**src/rtl/mem_wb_if.sv**
```systemverilog
// Bundle between the memory stage and the writeback stage. The master side
// carries the memory-stage result and the stall/flush controls, and the slave
// side is the writeback register stage. The wb_* signals go to the register
// file write port and to the forwarding unit.
interface mem_wb_if #(
  parameter int DATA_WIDTH = 32
);
  // memory-stage result and pipeline control
  logic                  me_valid;
  logic [DATA_WIDTH-1:0] me_pc;
  logic [DATA_WIDTH-1:0] me_addr;
  logic [DATA_WIDTH-1:0] me_rdata;
  logic [2:0]            me_control_mem_read;
  logic [4:0]            me_rd;
  logic                  me_reg_write;
  logic [1:0]            me_wb_sel;
  logic                  wb_stall;
  logic                  wb_flush;

  // registered writeback outputs
  logic                  wb_valid;
  logic [DATA_WIDTH-1:0] wb_pc;
  logic [4:0]            wb_rd;
  logic                  wb_reg_write;
  logic [DATA_WIDTH-1:0] wb_wdata;
  logic                  wb_misaligned;
  logic [63:0]           wb_instret;

  modport master (
    output me_valid, me_pc, me_addr, me_rdata, me_control_mem_read,
           me_rd, me_reg_write, me_wb_sel, wb_stall, wb_flush,
    input  wb_valid, wb_pc, wb_rd, wb_reg_write, wb_wdata,
           wb_misaligned, wb_instret
  );

  modport slave (
    input  me_valid, me_pc, me_addr, me_rdata, me_control_mem_read,
           me_rd, me_reg_write, me_wb_sel, wb_stall, wb_flush,
    output wb_valid, wb_pc, wb_rd, wb_reg_write, wb_wdata,
           wb_misaligned, wb_instret
  );
endinterface

```
**src/rtl/mem_wb_stage.sv**
```systemverilog
// MEM/WB pipeline register with load formatting. It extracts bytes and
// halfwords from the DMEM word, sign- or zero-extends them, picks the
// register-file write value, flags misaligned loads and counts retired
// instructions. Every output comes straight from a flop, so no input reaches
// an output combinationally.
module mem_wb_stage #(
  parameter int DATA_WIDTH = 32
) (
  input logic     clk,
  input logic     rst_n,
  mem_wb_if.slave bus_io
);

  localparam logic [2:0] MR_LB  = 3'b001;
  localparam logic [2:0] MR_LH  = 3'b010;
  localparam logic [2:0] MR_LW  = 3'b011;
  localparam logic [2:0] MR_LBU = 3'b100;
  localparam logic [2:0] MR_LHU = 3'b101;

  localparam logic [1:0] SEL_ALU  = 2'b00;
  localparam logic [1:0] SEL_LOAD = 2'b01;
  localparam logic [1:0] SEL_PC4  = 2'b10;

  // True for the five load encodings. Codes 110 and 111 count as "no load".
  function automatic logic is_load(input logic [2:0] kind);
    logic res;
    case (kind)
      MR_LB, MR_LH, MR_LW, MR_LBU, MR_LHU: res = 1'b1;
      default:                             res = 1'b0;
    endcase
    return res;
  endfunction

  // The access is not naturally aligned for its size. Byte loads are always aligned.
  function automatic logic is_misaligned(input logic [2:0] kind, input logic [1:0] off);
    logic res;
    case (kind)
      MR_LH, MR_LHU: res = off[0];
      MR_LW:         res = (off != 2'b00);
      default:       res = 1'b0;
    endcase
    return res;
  endfunction

  // Picks the byte or halfword addressed by off out of the word and extends it.
  function automatic logic [DATA_WIDTH-1:0] extract_load(input logic [2:0] kind,
                                                         input logic [1:0] off,
                                                         input logic [DATA_WIDTH-1:0] word);
    logic [7:0]            byte_v;
    logic [15:0]           half_v;
    logic [DATA_WIDTH-1:0] res;
    byte_v = word[{off, 3'b000} +: 8];
    half_v = off[1] ? word[31:16] : word[15:0];
    case (kind)
      MR_LB:   res = {{(DATA_WIDTH-8){byte_v[7]}}, byte_v};
      MR_LBU:  res = {{(DATA_WIDTH-8){1'b0}}, byte_v};
      MR_LH:   res = {{(DATA_WIDTH-16){half_v[15]}}, half_v};
      MR_LHU:  res = {{(DATA_WIDTH-16){1'b0}}, half_v};
      MR_LW:   res = word;
      default: res = {DATA_WIDTH{1'b0}};
    endcase
    return res;
  endfunction

  logic                  valid_q, valid_d;
  logic [DATA_WIDTH-1:0] pc_q, pc_d;
  logic [4:0]            rd_q, rd_d;
  logic                  rw_q, rw_d;
  logic [DATA_WIDTH-1:0] wdata_q, wdata_d;
  logic                  mis_q, mis_d;
  logic [63:0]           instret_q, instret_d;

  logic                  mis_s;
  logic [DATA_WIDTH-1:0] load_data_s;
  logic [DATA_WIDTH-1:0] sel_data_s;
  logic                  qual_rw_s;
  logic                  retire_s;

  // Formats the memory-stage result into what writeback would capture this edge.
  always_comb begin
    mis_s       = 1'b0;
    load_data_s = {DATA_WIDTH{1'b0}};
    sel_data_s  = bus_io.me_addr;
    if (bus_io.me_valid && is_load(bus_io.me_control_mem_read)) begin
      mis_s = is_misaligned(bus_io.me_control_mem_read, bus_io.me_addr[1:0]);
    end else begin
      mis_s = 1'b0;
    end
    if (mis_s) begin
      load_data_s = {DATA_WIDTH{1'b0}};
    end else begin
      load_data_s = extract_load(bus_io.me_control_mem_read, bus_io.me_addr[1:0],
                                 bus_io.me_rdata);
    end
    case (bus_io.me_wb_sel)
      SEL_ALU:  sel_data_s = bus_io.me_addr;
      SEL_LOAD: sel_data_s = load_data_s;
      SEL_PC4:  sel_data_s = bus_io.me_pc + DATA_WIDTH'(4);
      default:  sel_data_s = bus_io.me_addr;
    endcase
    qual_rw_s = bus_io.me_valid & bus_io.me_reg_write & (bus_io.me_rd != 5'd0) & ~mis_s;
    retire_s  = bus_io.me_valid & ~mis_s;
  end

  // Next state. Flush beats stall, and stall beats a normal load. The counter only moves on a load.
  always_comb begin
    valid_d   = valid_q;
    pc_d      = pc_q;
    rd_d      = rd_q;
    rw_d      = rw_q;
    wdata_d   = wdata_q;
    mis_d     = mis_q;
    instret_d = instret_q;
    if (bus_io.wb_flush) begin
      valid_d = 1'b0;
      pc_d    = {DATA_WIDTH{1'b0}};
      rd_d    = 5'd0;
      rw_d    = 1'b0;
      wdata_d = {DATA_WIDTH{1'b0}};
      mis_d   = 1'b0;
    end else if (bus_io.wb_stall) begin
      valid_d = valid_q;
    end else begin
      valid_d   = bus_io.me_valid;
      pc_d      = bus_io.me_pc;
      rd_d      = bus_io.me_rd;
      rw_d      = qual_rw_s;
      wdata_d   = sel_data_s;
      mis_d     = mis_s;
      instret_d = instret_q + (retire_s ? 64'd1 : 64'd0);
    end
  end

  // Writeback pipeline registers, cleared asynchronously by reset.
  always_ff @(posedge clk or negedge rst_n) begin
    if (!rst_n) begin
      valid_q   <= 1'b0;
      pc_q      <= {DATA_WIDTH{1'b0}};
      rd_q      <= 5'd0;
      rw_q      <= 1'b0;
      wdata_q   <= {DATA_WIDTH{1'b0}};
      mis_q     <= 1'b0;
      instret_q <= 64'd0;
    end else begin
      valid_q   <= valid_d;
      pc_q      <= pc_d;
      rd_q      <= rd_d;
      rw_q      <= rw_d;
      wdata_q   <= wdata_d;
      mis_q     <= mis_d;
      instret_q <= instret_d;
    end
  end

  assign bus_io.wb_valid      = valid_q;
  assign bus_io.wb_pc         = pc_q;
  assign bus_io.wb_rd         = rd_q;
  assign bus_io.wb_reg_write  = rw_q;
  assign bus_io.wb_wdata      = wdata_q;
  assign bus_io.wb_misaligned = mis_q;
  assign bus_io.wb_instret    = instret_q;

endmodule

```
**src/flat_wrapper.sv**
```systemverilog
// flat-port wrapper written by rule: the top's interface ports become plain ports
module mem_wb_stage_flat 
#(
  parameter int DATA_WIDTH = 32
)
  (clk, rst_n, bus_io_me_valid, bus_io_me_pc, bus_io_me_addr, bus_io_me_rdata, bus_io_me_control_mem_read, bus_io_me_rd, bus_io_me_reg_write, bus_io_me_wb_sel, bus_io_wb_stall, bus_io_wb_flush, bus_io_wb_valid, bus_io_wb_pc, bus_io_wb_rd, bus_io_wb_reg_write, bus_io_wb_wdata, bus_io_wb_misaligned, bus_io_wb_instret);
  mem_wb_if #(.DATA_WIDTH(DATA_WIDTH)) bus_io_i ();
  input logic clk;
  input logic rst_n;
  input wire logic [$bits(bus_io_i.me_valid)-1:0] bus_io_me_valid;
  input wire logic [$bits(bus_io_i.me_pc)-1:0] bus_io_me_pc;
  input wire logic [$bits(bus_io_i.me_addr)-1:0] bus_io_me_addr;
  input wire logic [$bits(bus_io_i.me_rdata)-1:0] bus_io_me_rdata;
  input wire logic [$bits(bus_io_i.me_control_mem_read)-1:0] bus_io_me_control_mem_read;
  input wire logic [$bits(bus_io_i.me_rd)-1:0] bus_io_me_rd;
  input wire logic [$bits(bus_io_i.me_reg_write)-1:0] bus_io_me_reg_write;
  input wire logic [$bits(bus_io_i.me_wb_sel)-1:0] bus_io_me_wb_sel;
  input wire logic [$bits(bus_io_i.wb_stall)-1:0] bus_io_wb_stall;
  input wire logic [$bits(bus_io_i.wb_flush)-1:0] bus_io_wb_flush;
  output wire logic [$bits(bus_io_i.wb_valid)-1:0] bus_io_wb_valid;
  output wire logic [$bits(bus_io_i.wb_pc)-1:0] bus_io_wb_pc;
  output wire logic [$bits(bus_io_i.wb_rd)-1:0] bus_io_wb_rd;
  output wire logic [$bits(bus_io_i.wb_reg_write)-1:0] bus_io_wb_reg_write;
  output wire logic [$bits(bus_io_i.wb_wdata)-1:0] bus_io_wb_wdata;
  output wire logic [$bits(bus_io_i.wb_misaligned)-1:0] bus_io_wb_misaligned;
  output wire logic [$bits(bus_io_i.wb_instret)-1:0] bus_io_wb_instret;
  assign bus_io_i.me_valid = bus_io_me_valid;
  assign bus_io_i.me_pc = bus_io_me_pc;
  assign bus_io_i.me_addr = bus_io_me_addr;
  assign bus_io_i.me_rdata = bus_io_me_rdata;
  assign bus_io_i.me_control_mem_read = bus_io_me_control_mem_read;
  assign bus_io_i.me_rd = bus_io_me_rd;
  assign bus_io_i.me_reg_write = bus_io_me_reg_write;
  assign bus_io_i.me_wb_sel = bus_io_me_wb_sel;
  assign bus_io_i.wb_stall = bus_io_wb_stall;
  assign bus_io_i.wb_flush = bus_io_wb_flush;
  assign bus_io_wb_valid = bus_io_i.wb_valid;
  assign bus_io_wb_pc = bus_io_i.wb_pc;
  assign bus_io_wb_rd = bus_io_i.wb_rd;
  assign bus_io_wb_reg_write = bus_io_i.wb_reg_write;
  assign bus_io_wb_wdata = bus_io_i.wb_wdata;
  assign bus_io_wb_misaligned = bus_io_i.wb_misaligned;
  assign bus_io_wb_instret = bus_io_i.wb_instret;
  mem_wb_stage #(.DATA_WIDTH(DATA_WIDTH)) u_core (.clk(clk), .rst_n(rst_n), .bus_io(bus_io_i));
endmodule
```
**config.mk**
```make
export PLATFORM = asap7
export DESIGN_NAME = mem_wb_stage_flat
export DESIGN_NICKNAME = d
export VERILOG_FILES = /design/src/rtl/mem_wb_if.sv /design/src/rtl/mem_wb_stage.sv /design/src/flat_wrapper.sv
export SDC_FILE = /design/constraint.sdc
export NUM_CORES = 1
export LEC_CHECK = 0
export BUFFER_PORTS_ARGS = -buffer_cell BUFx2_ASAP7_75t_R
export CAP_MARGIN = 25
export CORE_UTILIZATION = 34
export CORNER = TC
export CTS_CLUSTER_DIAMETER = 20
export DETAILED_ROUTE_END_ITERATION = 10
export HOLD_SLACK_MARGIN = 10.0
export PLACE_DENSITY = 0.58
export SLEW_MARGIN = 20
export SYNTH_ARGS = -nofsm -noshare
export SYNTH_HDL_FRONTEND = slang
export SYNTH_SLANG_ARGS = --single-unit
```
**constraint.sdc**
```tcl
# times in ps, capacitances in fF
create_clock -name clk -period 620 [get_ports clk]
set_input_delay 124 -clock clk [delete_from_list [all_inputs] [get_ports clk]]
set_output_delay 124 -clock clk [all_outputs]
set_load 0.5 [all_outputs]
```
# --- Word level (Yosys, flattened, before mapping) ---
# Index checks and enable logic that the tools add are counted.
op_classes:
  addsub: 2
  n_eq_ne: 8
  n_shift: 1
  n_mux: 20
  bitwise_logic: 7
  reduce_logical: 6
op_table:
  columns: ["op", "count"]
  rows:
  - ["$mux 32", 5]
  - ["$pmux 32 s5", 1]
  - ["$add 64x64->64", 1]
  - ["$pmux 32 s2", 1]
  - ["$add 32x3->32 const B", 1]
  - ["$shiftx 32x6->8", 1]
  - ["$mux 16", 1]
  - ["$mux 5", 2]
  - ["$mux 1", 9]
  - ["$eq 3x2->1 const B", 2]
  - ["$eq 3x3->1 const B", 2]
  - ["$reduce_bool 5->1", 1]
  - ["$reduce_or 5->1", 1]
  - ["$and 1x1->1", 4]
  - ["$eq 3x1->1 const B", 1]
  - ["$not 1->1", 3]
  - ["$eq 2x1->1 const B", 1]
  - ["$eq 2x2->1 const B", 1]
  - ["$ne 2x1->1 const B", 1]
  - ["$pmux 1 s2", 1]
  - ["$reduce_and 2->1", 1]
  - ["$reduce_bool 2->1", 1]
  - ["$reduce_or 2->1", 1]
  - ["$logic_and 1x1->1", 1]
totals:
  reg_bits: 136
  in_bits: 112
  out_inout_bits: 136
  wordCells: 51

# --- Logic depth before layout (Yosys ltp) ---
# Gate-level depths: netlist of run 1.
depth:
  word_depth: 9
  ltp_mapped: 9
  mapped_depth_nobuf: 6

# --- Worst setup path before layout of run 1 ---
# No wires, ideal clock.
synth_timing:
  path_kind: "input-to-reg"
  start: "in bus_io_me_control_mem_read[2]"
  end: "reg u_core.instret_q[48] (netlist: u_core.bus_io.wb_instret[48])"
  setup_time_ps: 18.9
  arrival_time_ps: 386.3
  required_time_ps: 601.1
  setup_slack_ps: 214.8
  path_stages: 8
  path_buffers: 2
  cell_sequence: "BUFx3 INVx2 AND3x1 OR3x1 OR5x1 BUFx2 OR5x1 XNOR2x2"
synth_between:
  elab_chain_cells: 9
  word_cells_on_any_way: 15
  cone_classes: "add/sub: 1; eq/ne: 5; mux: 4; bitwise: 2; reduce/logical: 3"
synth_rtl:
  columns: ["element", "line_no", "text"]
  rows:
  - ["from (decl)", "flat_wrapper.sv:14", "input wire logic [$bits(bus_io_i.me_control_mem_read)-1:0] bus_io_me_control_mem_read;"]
  - ["$eq 3x1->1, or another cell as far along", "mem_wb_stage.sv:27", "case (kind)"]
  - ["$reduce_or 5->1", "mem_wb_stage.sv:27", null]
  - ["$mux 1", "mem_wb_stage.sv:27", null]
  - ["$logic_and 1x1->1", "mem_wb_stage.sv:84", "if (bus_io.me_valid && is_load(bus_io.me_control_mem_read)) begin"]
  - ["$mux 1 *", "mem_wb_stage.sv:84", null]
  - ["$not 1->1 *", "mem_wb_stage.sv:102", "retire_s = bus_io.me_valid & ~mis_s;"]
  - ["$and 1x1->1 *", "mem_wb_stage.sv:102", null]
  - ["$mux 1 *", "mem_wb_stage.sv:130", "instret_d = instret_q + (retire_s ? 64'd1 : 64'd0);"]
  - ["$add 64x64->64 *", "mem_wb_stage.sv:130", null]
  - ["to (signal assigned)", "mem_wb_stage.sv:151", "instret_q <= instret_d;"]
  - ["to (decl)", "mem_wb_stage.sv:71", "logic [63:0] instret_q, instret_d;"]
# Mark *: on every way between the ends. The rest lies on a longest branch, timed or not.
# A chain may end at the register's enable or synchronous reset.

# --- Worst setup path in the final report of run 1 ---
layout_timing:
  start: "in bus_io_me_addr[1]"
  end: "reg u_core.wdata_q[31] (netlist: u_core.bus_io.wb_wdata[31])"
layout_between:
  elab_chain_cells: 7
  word_cells_on_any_way: 10
  cone_classes: "shift: 1; mux: 8; reduce/logical: 1"
layout_rtl:
  columns: ["element", "line_no", "text"]
  rows:
  - ["from (decl)", "flat_wrapper.sv:12", "input wire logic [$bits(bus_io_i.me_addr)-1:0] bus_io_me_addr;"]
  - ["branches (longest 3 deep; another with $shiftx 32x6->8)", null, null]
  - ["$mux 32 *", "mem_wb_stage.sv:89", "if (mis_s) begin"]
  - ["$pmux 32 s2 *", "mem_wb_stage.sv:95", "case (bus_io.me_wb_sel)"]
  - ["$mux 32 *", "mem_wb_stage.sv:121", "end else if (bus_io.wb_stall) begin"]
  - ["$mux 32 *", "mem_wb_stage.sv:114", "if (bus_io.wb_flush) begin"]
  - ["to (signal assigned)", "mem_wb_stage.sv:141", "wdata_q <= {DATA_WIDTH{1'b0}};"]
  - ["to (signal assigned)", "mem_wb_stage.sv:149", "wdata_q <= wdata_d;"]
  - ["to (decl)", "mem_wb_stage.sv:69", "logic [DATA_WIDTH-1:0] wdata_q, wdata_d;"]
# Every way passes the cells marked *. The select of a mux whose other input is x is not followed.

==> impl.org, run 1 <==
** Outcome
- The flow ran to the end, and the final reports show no timing, DRC or antenna violations.

** Finish
- Fraction of layout cells with a size suffix above 1 :: 40.7%
- Summing all non-filler instances in the final layout gives an area of about 160 um^2.
- Antenna cells :: 0
- The layout has 2,024 filler cells.
- NumNets Final :: 1,445
- Area growth from synthesis to layout :: 24.0%

** STA
- Final count of hold timing violations :: 0
- Setup violations remaining at the end of the flow were counted as 0.
- Max Freq :: 2500 MHz
- After routing, the total negative slack on setup checks comes to 0 ps.
- Hold timing on the final database bottoms out at a slack of 52.3 ps.
- Headroom to the max-slew limit came out at 39.5%.
- At the pin with the least slew margin, the transition time is slightly below 200 ps.
- Setup repair after global routing left no endpoint under its margin.
- The final max-slew violation count was 0.
- The worst path needs roughly 400 ps of the cycle, external delays included.
- Portion of the clock cycle consumed by the worst path in the final layout :: roughly 65%
- Max Clock Skew :: about 6.7 ps

** Clock tree
- Clock tree from TritonCTS :: done
- In this run the deepest clock path goes through 2 buffers.
- Quantity of gates resized following cts :: 0
- Number of buffers added by the clock tree synthesis step :: 17
- For this design, the sink count on the clock tree is 136.
- Once the clock tree was built, the setup fixing pass inserted 0 buffers.
- Clock Pin Slew Worst Setup and Hold Paths :: 16 ps
- For the worst-skew pair, the clock arrives at the later sink with an insertion delay of about 87 ps.
- The H-tree was split into 4 levels.
- Number of buffers added to fix hold violations after cts :: 0
- The root buffer cell chosen for the clock tree is BUFx4_ASAP7_75t_R.

** Logic synthesis
- Number of distinct library cells after synthesis :: 34
- For this run, the number of Yosys warnings is 1.
- Summing the areas of all xor and xnor instances in the mapped netlist gives ~11% of the synthesized area.
- Leading cell types by count after synthesis :: INVx1_ASAP7_75t_R (161), DFFASRHQNx1_ASAP7_75t_R (136), AND2x2_ASAP7_75t_R (105), AO21x1_ASAP7_75t_R (74), XNOR2x2_ASAP7_75t_R (66)
- Area leader, netlist :: DFFASRHQNx1_ASAP7_75t_R
- After technology mapping, the gate count stands at approximately 970.
- Most instantiated flip-flop cell in the synthesis netlist :: DFFASRHQNx1_ASAP7_75t_R
- The synthesized netlist devotes approximately 17% of its cell area to compound gates.
- Synthesized area per cell :: 0.134 um^2
- In the post-synthesis netlist, the cell with the most instances is INVx1_ASAP7_75t_R.
- In the post-synthesis netlist, the biggest area contributors are DFFASRHQNx1_ASAP7_75t_R (39%), XNOR2x2_ASAP7_75t_R (8.1%), AND2x2_ASAP7_75t_R (7.0%).
- FFs w/ async S/R, synth :: 100%
- Summed over its instances, the top area cell type makes up 39.5% of the synthesized netlist area.
- Summing the sequential cell areas from Yosys gives 39.5% of the chip area.
- Share of synthesized cell area in and, or, nand and nor gates :: between 20% and 30%
- Netlist area before placement :: around 130 um^2
- Combinational family with the most area after synthesis :: simple AND/OR/NAND/NOR gates
- Synthesized flop and latch total :: 136
- Fraction of the mapped netlist area in adder cells :: 0.100%

** Drt
- In this run, the number of DRC markers left after iteration 0 of detailed routing was 323.
- M3 WL post-DR :: roughly 1900 um
- M4 routed wirelength :: ~500 um
- Via count :: between 10k and 15k
- Detail-routed net length per standard cell :: 2.64 um
- Antenna-violating nets left :: 0
- Summed over all layers, the routed wires come to 3920 um.
- Vias per cell :: about 7.3
- Router iterations before antenna repair :: 4
- M2 Wirelength :: 1390 um
- After detailed routing, the number of remaining DRC violations is 0.

** Worst setup path
- The critical path in this run is classified as input pin to flip-flop.
- CP max FO :: 24
- Nature of the critical path startpoint :: input pin
- Data on the critical path arrives at its endpoint at between 400 and 500 ps.
- Data on the critical path is required at its endpoint by just under 700 ps.
- The worst setup path is captured at a flip-flop.

** Placement
- The count of buffers added on input and output ports is 247.
- Placer congestion estimate :: roughly 0.57
- Post-DP HPWL :: between 3000 and 4000 um
- Once placement finished, the instance area stood at about 160 um^2.

** Global routing
- The first global-routing pass estimated 5740 um of wire.
- After global routing the overflow that remains totals 0.
- Number of global-route vias before repair :: about 9.7k
- For this run, the total global-route usage over all layers was measured as roughly a tenth.
- Entering global routing, the biggest net connects 76 pins.

** Floorplan
- Pin placement for this block handled between 200 and 250 I/O pins.
- Once the floorplan was initialized, standard cells occupied approximately 34% of the core.
- The floorplan step defined a die boundary enclosing about 470 um^2.
- Height of the chip :: between 20 and 25 um
- Floorplan die width :: 21.6 um
- The floorplan step defined a core boundary enclosing 380 um^2.
- In this run the core area contains between 70 and 80 standard-cell rows.

** Power
- Ratio of total power to cell area :: roughly 3900 nW/um^2
- VDD sags by at most about 2.0 mV.
- Static Leak :: ~120 nW

** Run
- Number of maximum-capacitance violations :: 0

** Min path
- In this run the worst hold path is classified as input pin to asynchronous set/reset pin.
==> worst paths after layout <==
check | from | end | slack [ps] | cells past startpoint
max | bus_io_me_addr[1] | u_core.bus_io.wb_wdata[31] | 220 | 7
min | rst_n | u_core.bus_io.wb_instret[52] | 52 | 1
max reg2reg | u_core.bus_io.wb_instret[14] | u_core.bus_io.wb_instret[53] | 223 | 6
min reg2reg | u_core.bus_io.wb_instret[61] | u_core.bus_io.wb_instret[61] | 72 | 2
max in group asynchronous | rst_n | u_core.bus_io.wb_pc[31] | 384 | 3
min in group clk | u_core.bus_io.wb_instret[61] | u_core.bus_io.wb_instret[61] | 72 | 2
==> sequential cells by signal, summed over array words and instances, names as in the netlist <==
register / cells
u_core.bus_io.wb_rd: 5
u_core.bus_io.wb_instret: 64
u_core.bus_io.wb_pc: 32
u_core.bus_io.wb_reg_write: 1
u_core.bus_io.wb_valid: 1
u_core.bus_io.wb_misaligned: 1
u_core.bus_io.wb_wdata: 32
==> metal layers <==
metal	up-vias	share of wire, %	global-route usage (%)
M5	0	2.5	1.90
M7	-	0	0
M2	5963	35	21.8
M4	137	13	4.63
M1	3932	-	-
M6	0	0	0
M3	843	49	20.8
==> kinds of logic after synthesis <==
logic type	Yosys count
other	1
flip-flops	136
XOR/XNOR	87
buffers and inverters	213
AO/OA/AOI/OAI	201
adder cells (fa/ha/maj)	1
AND/OR/NAND/NOR	335
==> through the flow <==
step / power, mW / setup slack [ps] / cells / util [%]
after floorplan: 0.308 / 215 / 1109 / -
after global placement: 0.361 / 149 / 1453 / 40.9
after detailed placement: 0.362 / 148 / 1455 / 41.0
after CTS: 0.632 / 227 / 1486 / 42.4
after global routing: 0.651 / 217 / 1489 / 42.6
final: 0.629 / 220 / 1489 / 42.6
==> worst max-delay path: stages <==
cell and delay, ps:
BUFx2_ASAP7_75t_R 45, INVx1_ASAP7_75t_R 52, OA211x2_ASAP7_75t_R 62, NOR3x1_ASAP7_75t_R 73, AO221x1_ASAP7_75t_R 45, AO221x1_ASAP7_75t_R 27
OA31x2_ASAP7_75t_R 29
==> cells in the final DEF (no fill, tap or decap), types with 6 or more instances in the layout <==
cell,netlist,layout
AND2x2_ASAP7_75t_R,105,105
AND3x1_ASAP7_75t_R,39,39
AND4x1_ASAP7_75t_R,14,14
AO21x1_ASAP7_75t_R,74,74
AO221x1_ASAP7_75t_R,44,44
AO22x1_ASAP7_75t_R,8,8
AO32x1_ASAP7_75t_R,14,14
BUFx10_ASAP7_75t_R,0,20
BUFx2_ASAP7_75t_R,49,246
DFFASRHQNx1_ASAP7_75t_R,136,136
INVx1_ASAP7_75t_R,161,159
NAND2x1_ASAP7_75t_R,26,26
NOR2x1_ASAP7_75t_R,25,25
NOR3x1_ASAP7_75t_R,6,6
OA211x2_ASAP7_75t_R,26,26
OA21x2_ASAP7_75t_R,25,25
OR2x2_ASAP7_75t_R,9,9
OR3x1_ASAP7_75t_R,40,40
OR4x1_ASAP7_75t_R,45,45
OR5x1_ASAP7_75t_R,19,19
TIEHIx1_ASAP7_75t_R,1,136
XNOR2x2_ASAP7_75t_R,66,66
XOR2x2_ASAP7_75t_R,18,18
==> power by group <==
group | internal [mW] | total [mW] | switching [mW]
Combinational | 0.0713 | 0.143 | 0.0719
Sequential | 0.203 | 0.216 | 0.0130
Clock | 0.156 | 0.270 | 0.114
==> area by class of cell <==
type	count	area, um^2	area share, %
Timing Repair Buffer	256	19.7	12.2
Clock buffer	23	4.53	2.80
Multi-Input combinational cell	624	68.2	42.1
Tie cell	136	5.95	3.67
Sequential cell	136	51.6	31.8
Inverter	162	7.13	4.40
Tap cell	144	4.20	2.59
Clock inverter	8	0.700	0.432
(Power assumes the default switching activity.)
==> inputs of run 2 (changes only) <==
--- a/config.mk
+++ b/config.mk
@@ -5,6 +5,7 @@
 export SDC_FILE = /design/constraint.sdc
 export NUM_CORES = 1
 export LEC_CHECK = 0
+export ABC_AREA = 1
 export BUFFER_PORTS_ARGS = -buffer_cell BUFx2_ASAP7_75t_R
 export CAP_MARGIN = 25
 export CORE_UTILIZATION = 34
==> constraint.sdc (replaced) <==
# times in ps, capacitances in fF
create_clock -name clk -period 370 [get_ports clk]
set_input_delay 74 -clock clk [delete_from_list [all_inputs] [get_ports clk]]
set_output_delay 74 -clock clk [all_outputs]
set_load 0.5 [all_outputs]
==> run 2 against run 1 <==
Against the previous run: routed wire length up 10%; synthesized area up 11%; first-iteration DRC count fell by 31%; die area is 10% higher; cell count increased by 14%; clock-buffer cell count down 1; sequential power grew 66%; critical path type is now flip-flop to flip-flop; largest power group unchanged; highest routed layer unchanged.
==> impl.org, run 2 <==
** Logic synthesis
- Number of distinct library cells after synthesis :: 44
- The synthesized design contains roughly 140 register bits.
- Synthesized instance count :: between 1k and 1.5k
- For this run, the leading register cell type out of synthesis is DFFASRHQNx1_ASAP7_75t_R.
- Netlist area before placement :: 146 um^2
- Sorting the synthesized cells by area gives the leading types as DFFASRHQNx1_ASAP7_75t_R (35%), NAND2x1_ASAP7_75t_R (7.0%), XOR2x2_ASAP7_75t_R (6.4%).
- Synthesized area per cell :: between 0.1 and 0.15 um^2
- By count the netlist is led by INVx1_ASAP7_75t_R (184), DFFASRHQNx1_ASAP7_75t_R (136), NAND2x1_ASAP7_75t_R (116), NOR2x1_ASAP7_75t_R (79), AND2x2_ASAP7_75t_R (67).
- Synth warn :: 1
- In the post-synthesis netlist, the cell with the most instances is INVx1_ASAP7_75t_R.
- Sequential cells were found to cover ~35% of the synthesized design area.
- Fraction of synthesized cell area taken by the top area cell type :: 35.4%
- Area leader, netlist :: DFFASRHQNx1_ASAP7_75t_R
- FFs w/ async S/R, synth :: 100%

** Drt
- M3 WL post-DR :: between 1500 and 2000 um
- Detailed routing placed a total of 489 um of wire on M4.
- The detailed router finished its first iteration with between 200 and 250 violations.
- Router iterations before antenna repair :: 4
- Wires add up to ~4300 um.
- Via count :: 11.8k
- Vias per cell :: roughly 7
- Once detail routing completed, the nets flagged for antenna violations numbered 0.
- In the final routing, the length of wire on M2 measures 1690 um.
- After detailed routing, the average wire length per cell comes to 2.55 um.
- DRC viols :: 0
- Topmost layer with routed signal wires :: M5

** Floorplan
- In this run the horizontal extent of the chip is roughly 23 um.
- The initialized floorplan defines 76 standard-cell rows.
- Io pins :: 248
- The die is ~23 um tall.
- Overall die area :: between 500 and 600 um^2
- Area inside the core boundary :: approximately 420 um^2
- Initial core utilization :: between 30% and 40%

** Placement
- Post-DP HPWL :: about 3500 um
- The placed instances occupy a cell area of 174 um^2.
- The count of buffers added on input and output ports is ~250.
- The congestion estimate from routability-driven global placement came to 0.609.
- Before CTS, the worst setup slack after placement is 13.5 ps.

** Power
- Net Switching :: between 0.3 and 0.4 mW
- Switching fraction of total power :: between 30% and 40%
- In this run the static leakage power is 135 nW.
- Dividing total power by cell area gives a power density of ~6000 nW/um^2.
- Share of power burned in registers :: between 30% and 40%
- The design draws 1.10 mW.
- Part of the total power dissipated in combinational logic :: approximately a quarter
- The worst-case IR drop observed on VDD is 2.47 mV.
- Clk pwr share :: between 40% and 50%
- Internal power of the cells :: between 0.7 and 0.8 mW

** STA
- Across all hold checks on the routed design, the worst slack comes to about 16 ps.
- The routed design could run at a clock period as short as 317 ps.
- For the pin with the worst max-slew slack, the measured transition is 202 ps.
- Clock skew on the completed layout was measured at ~6.3 ps.
- Finish-stage setup viols :: 0
- Total Neg Setup Slack :: 0 ps
- The worst path meets setup with approximately 53 ps of slack.
- Max-slew violation total from the final report :: 0
- Headroom to the max-slew limit came out at 36.8%.
- Static timing analysis puts the maximum clock frequency at between 3000 and 4000 MHz.
- Unrepaired setup endpoints after global routing :: no
- Final count of hold timing violations :: 0
- Dividing the final minimum period by the clock period gives about 86%.

** Global routing
- GRT Util Overall :: roughly a tenth
- Number of global-route vias before repair :: ~11k
- Overall overflow remaining after global route :: 0
- Largest net degree at the start of global routing :: 58
- The first global-routing pass estimated roughly 6300 um of wire.

** Worst setup path
- The worst setup path is of the flip-flop to flip-flop kind.
- The worst setup path is captured at a flip-flop.
- The slowest stage of the critical path belongs to the cell DFFASRHQNx1_ASAP7_75t_R.
- CP max FO :: 6
- Worst-path cell chain :: NOR2x1 > NAND2x1 > NOR2x1 > NAND2x1 > INVx1 > NAND3x2 > NOR2x2 > NAND3x2 > INVx1 > AOI21x1
- At the worst endpoint, the arrival time is roughly 380 ps.
- Maximum cell stage delay along the critical path :: roughly 74 ps
- Required arrival time at the worst endpoint :: approximately 440 ps
- Nature of the critical path startpoint :: flip-flop

** Clock tree
- Root cell of the clock tree :: BUFx4_ASAP7_75t_R
- After clock tree synthesis, the clock-pin slew on the worst setup and hold paths is 16 ps.
- TritonCTS built the clock tree.
- Setup Fix Bufs, Post-CTS :: 0
- CTS built an H-tree with a depth of 4.
- At the later pin of the worst-skew pair, clock insertion delay measures between 80 and 90 ps.
- No sink is reached through more buffers than the 2 on the longest clock path.
- Sinks on the clock net :: 136
- Clock tree synthesis inserted a total of 17 buffers.

** Finish
- Commonest non-fill, non-tap cells in the layout :: BUFx2_ASAP7_75t_R (278), INVx1_ASAP7_75t_R (184), DFFASRHQNx1_ASAP7_75t_R (136), TIEHIx1_ASAP7_75t_R (136), NAND2x1_ASAP7_75t_R (116)
- The repair_antennas step left the layout with diodes totalling 0.
- Most common cell after layout, fill and taps aside :: BUFx2_ASAP7_75t_R
- Number of flip-flops in the largest register :: 64
- In the final layout, the share of cells above drive strength 1 is roughly a third.
- Area of all placed cells without fillers :: 182 um^2
- NumNets Final :: 1,644
- Area growth from synthesis to layout :: 25.1%

** Outcome
- Result of the run :: complete, no violations

** Min path
- The tightest min-delay check is of the input pin to flip-flop type.

** Run
- Max-cap violations in this run came to 0.
## run 2: cell types whose count changed after synthesis, moves of 40 or more
cell / delta
NAND2x1_ASAP7_75t_R: +90
XNOR2x2_ASAP7_75t_R: -63
OAI21x1_ASAP7_75t_R: +62
NOR2x1_ASAP7_75t_R: +54
AO22x1_ASAP7_75t_R: +46
AO221x1_ASAP7_75t_R: -44
XOR2x2_ASAP7_75t_R: +40
## run 2: cell type report
class	count	area, um^2
Sequential cell	136	51.6
Clock buffer	22	4.23
Timing Repair Buffer	307	23.4
Tap cell	152	4.43
Clock inverter	10	1.59
Fill cell	2287	241
Inverter	191	8.50
Multi-Input combinational cell	743	82.6
Tie cell	136	5.95
## run 2: kinds of logic after synthesis
family,Yosys count,share of synthesized area [%]
buffers and inverters,227,7.87
AO/OA/AOI/OAI,243,19.8
AND/OR/NAND/NOR,431,29.2
flip-flops,136,35.4
XOR/XNOR,69,7.68
other,1,0.0300
## run 2: layer usage
metal,vias to the layer above,global-route usage (%)
M7,-,0
M3,795,18.9
M5,0,3.36
M4,147,3.82
M1,4348,-
M2,6492,24.0
M6,0,0
## run 2: final timing paths
| path | start | endpoint | slack, ps | depth (start not counted) |
|---|---|---|---|---|
| worst max register to register | u_core.bus_io.wb_instret[10] | u_core.bus_io.wb_instret[55] | 53 | 10 |
| min in group asynchronous | rst_n | u_core.bus_io.wb_pc[17] | 27 | 3 |
| worst min-delay path | bus_io_me_pc[12] | u_core.bus_io.wb_pc[12] | 16 | 2 |
| max in group asynchronous | rst_n | u_core.bus_io.wb_instret[60] | 199 | 4 |
| worst min register to register | u_core.bus_io.wb_wdata[11] | u_core.bus_io.wb_wdata[11] | 56 | 1 |
| worst max-delay path | u_core.bus_io.wb_instret[10] | u_core.bus_io.wb_instret[55] | 53 | 10 |
## run 2: critical path: cells and delay by family, from the launching register on
kind,cells,cell delay (ps)
flip-flops,1,74
AND/OR/NAND/NOR,7,175
buffers and inverters,2,31
AO/OA/AOI/OAI,1,14
## run 2: stage by stage
| stage | util, % | std cells |
|---|---|---|
| 2_1_floorplan | - | 1242 |
| 6_report | 43.0 | 1697 |
| 5_1_grt | 43.0 | 1697 |
| 3_5_place_dp | 41.1 | 1634 |
| 3_3_place_gp | 41.1 | 1634 |
| 4_1_cts | 42.9 | 1688 |
## run 2: repair_timing
action | in CTS | in global routing
hold buffers | 22 | 9
hold endpoints to repair | 34 | 9
gates resized for setup | 0 | 0
## run 2: power by group through the flow
| stage | sequential [mW] | clock, mW | combinational (mW) |
|---|---|---|---|
| 5_1_grt | 0.360 | 0.468 | 0.305 |
| 2_1_floorplan | 0.364 | 0 | 0.179 |
| 6_report | 0.359 | 0.448 | 0.288 |
| 4_1_cts | 0.359 | 0.453 | 0.288 |
| 3_3_place_gp | 0.366 | 0 | 0.283 |
| 3_5_place_dp | 0.366 | 0 | 0.283 |
==> inputs of run 3 (changes only) <==
--- a/config.mk
+++ b/config.mk
@@ -8,12 +8,13 @@
 export ABC_AREA = 1
 export BUFFER_PORTS_ARGS = -buffer_cell BUFx2_ASAP7_75t_R
 export CAP_MARGIN = 25
-export CORE_UTILIZATION = 34
+export CORE_UTILIZATION = 32
 export CORNER = TC
 export CTS_CLUSTER_DIAMETER = 20
 export DETAILED_ROUTE_END_ITERATION = 10
 export HOLD_SLACK_MARGIN = 10.0
-export PLACE_DENSITY = 0.58
+export PLACE_DENSITY = 0.55
+export REMOVE_ABC_BUFFERS = 1
 export SLEW_MARGIN = 20
 export SYNTH_ARGS = -nofsm -noshare
 export SYNTH_HDL_FRONTEND = slang
==> run 3 against run 2 <==
Against the previous run: first-iteration DRC count grew 57%; critical path depth fell by 1; core utilization down 2.6 points; worst hold slack worse by 1.4 ps; clock power grew 32%; global-route usage shrank 0.25 points; die area grew 5.7%.
==> impl.org, run 3 (synthesis results as in run 2) <==
** Outcome
- The run finished with clean final reports.

** Drt
- Wire segments on M4 add up to 481 um in the final route.
- The final layout contains routed wiring with a total length of between 4000 and 5000 um.
- Vias per cell :: approximately 7
- M3 WL post-DR :: around 2000 um
- DRC viols :: 0
- Dividing the detail-routed wire length by the instance count gives approximately 2.6 um.
- Starting DRT DRC Count :: 349
- The detailed router placed between 10k and 15k vias in this run.
- The detailed router put a total of approximately 1800 um of wire on M2.
- Router iterations before antenna repair :: 4
- In this run the remaining antenna-violating nets after routing total 0.

** Power
- Peak supply drop :: roughly 3.8 mV
- The completed layout was analyzed and its total power is 1.23 mW.
- For this design the ratio of total power to cell area is ~6800 nW/um^2.
- Static Leak :: around 140 nW

** Clock tree
- # H-tree levels :: 4
- Sinks on the clock net :: around 140
- Insertion delay to the later sink of the worst-skew pair :: 83 ps
- Clock tree from TritonCTS :: done
- The longest clock path from root to sink contains 2 buffers.
- Clock Pin Slew Worst Setup and Hold Paths :: between 10 and 15 ps
- Counting the buffers created by CTS gives 17.
- Post-CTS timing repair inserted 0 buffers for setup.
- Root cell of the clock tree :: BUFx8_ASAP7_75t_R

** Run
- Max-cap violations in this run came to 0.

** Finish
- Most common cell after layout, fill and taps aside :: BUFx2_ASAP7_75t_R
- NumNets Final :: roughly 1.6k
- Summing all multi-input logic gate instances after layout gives 82.6 um^2.
- Cells fill about two fifths of the core in the end.
- 0 antenna diodes ended up in the layout.
- Fraction of layout cells with a size suffix above 1 :: between 30% and 40%
- The sequential cells in the finished layout cover a total of around 52 um^2.
- Commonest non-fill, non-tap cells in the layout :: BUFx2_ASAP7_75t_R (249), INVx1_ASAP7_75t_R (184), DFFASRHQNx1_ASAP7_75t_R (136), TIEHIx1_ASAP7_75t_R (136), NAND2x1_ASAP7_75t_R (116)
- Area growth from synthesis to layout :: 24.6%
- The register with the most flip-flops in the layout has 64 of them.
- Filler cell count in the final layout :: 2,347

** Floorplan
- Cell Rows :: approximately 80
- In this run the vertical extent of the chip is roughly 23 um.
- The floorplan step set the die width to 23.3 um.
- In this run the standard cell core region covers 448 um^2.
- During I/O placement, the number of pins put on the boundary was ~250.
- Overall die area :: about 540 um^2
- The initial utilization of the core area, before any placement, comes to ~33%.

** STA
- Finish-stage setup viols :: 0
- Min cycle time layout :: approximately 330 ps
- Max Clock Skew :: slightly below 9 ps
- Unrepaired setup endpoints after global routing :: no
- For the pin with the worst max-slew slack, the measured transition is about 170 ps.
- Max Freq :: ~3100 MHz
- Final worst hold slack :: approximately 15 ps
- The final critical path takes up roughly nine tenths of the cycle.
- Final count of hold timing violations :: 0
- Headroom to the max-slew limit came out at between 40% and 50%.
- The final max-slew violation count came to 0.
- Total Neg Setup Slack :: 0 ps

** Worst setup path
- The setup path with the least slack is of type flip-flop to flip-flop.
- STA puts the critical path data required time at 428 ps.
- Of all nets on the critical path, the largest fanout is 4.
- Worst EP arrival :: slightly below 400 ps
- STA classifies the critical path startpoint as a flip-flop.
- Kind of end point of the critical path :: flip-flop

** Placement
- Detailed placement finished with a half-perimeter wire length of about 3500 um.
- During placement, the flow inserted port buffers numbering around 250.
- Placer congestion estimate :: between 0.5 and 0.6

** Global routing
- Global-route wire length before repair :: around 6400 um
- After global routing the overflow that remains totals 0.
- GRT Util Overall :: about a tenth
- Entering global routing, the biggest net connects ~50 pins.
- The number of global-route vias before repair is ~11k.

** Min path
- In this run the worst hold path is classified as input pin to flip-flop.
## run 3: critical path: stages (launching register included)
cell	delay (ps)
DFFASRHQNx1_ASAP7_75t_R	79
NOR2x2_ASAP7_75t_R	30
NAND2x1_ASAP7_75t_R	24
INVx1_ASAP7_75t_R	23
AND3x1_ASAP7_75t_R	41
AND2x2_ASAP7_75t_R	28
NAND2x1_ASAP7_75t_R	12
OR3x1_ASAP7_75t_R	28
AO21x1_ASAP7_75t_R	24
NAND2x1_ASAP7_75t_R	11
## run 3: metal layers
metal | share of wire [%] | global-route usage, %
M2 | 41 | 23.8
M3 | 44 | 17.8
M4 | 11 | 4.68
M5 | 3.5 | 2.69
M6 | 0 | 0
M7 | 0 | 0
## run 3: where the power goes
| group | total [mW] | switching (mW) | internal (mW) |
|---|---|---|---|
| Combinational | 0.281 | 0.161 | 0.119 |
| Sequential | 0.362 | 0.0250 | 0.337 |
| Clock | 0.590 | 0.215 | 0.374 |
## run 3: final cells by class
type | instances | area share [%]
Clock buffer | 23 | 3.54
Clock inverter | 8 | 0.402
Inverter | 191 | 4.69
Multi-Input combinational cell | 743 | 45.5
Sequential cell | 136 | 28.4
Tap cell | 156 | 2.51
Tie cell | 136 | 3.28
Timing Repair Buffer | 277 | 11.7
## run 3: final timing paths
check                                               end                         from  cells past startpoint  slack [ps]
min                             u_core.bus_io.wb_pc[29]             bus_io_me_pc[29]                      2          15
min reg2reg                  u_core.bus_io.wb_wdata[15]   u_core.bus_io.wb_wdata[15]                      1          56
max reg2reg                u_core.bus_io.wb_instret[51]  u_core.bus_io.wb_instret[5]                      9          44
max in group asynchronous        u_core.bus_io.wb_pc[5]                        rst_n                      2         246
max                        u_core.bus_io.wb_instret[51]  u_core.bus_io.wb_instret[5]                      9          44
min in group asynchronous  u_core.bus_io.wb_instret[63]                        rst_n                      1          18
## run 3: what timing repair did
action,4_1_cts,5_1_grt
hold endpoints to repair,0,3
gates resized for setup,0,0
hold buffers,0,3
## run 3: metrics by stage
stage	setup slack, ps	cells	instance area (um^2)
finish	44.1	1670	181
global route	34.9	1670	181
CTS	46.8	1667	181
detailed placement	16.7	1636	174
global placement	21.2	1636	174
floorplan	-211	1206	149
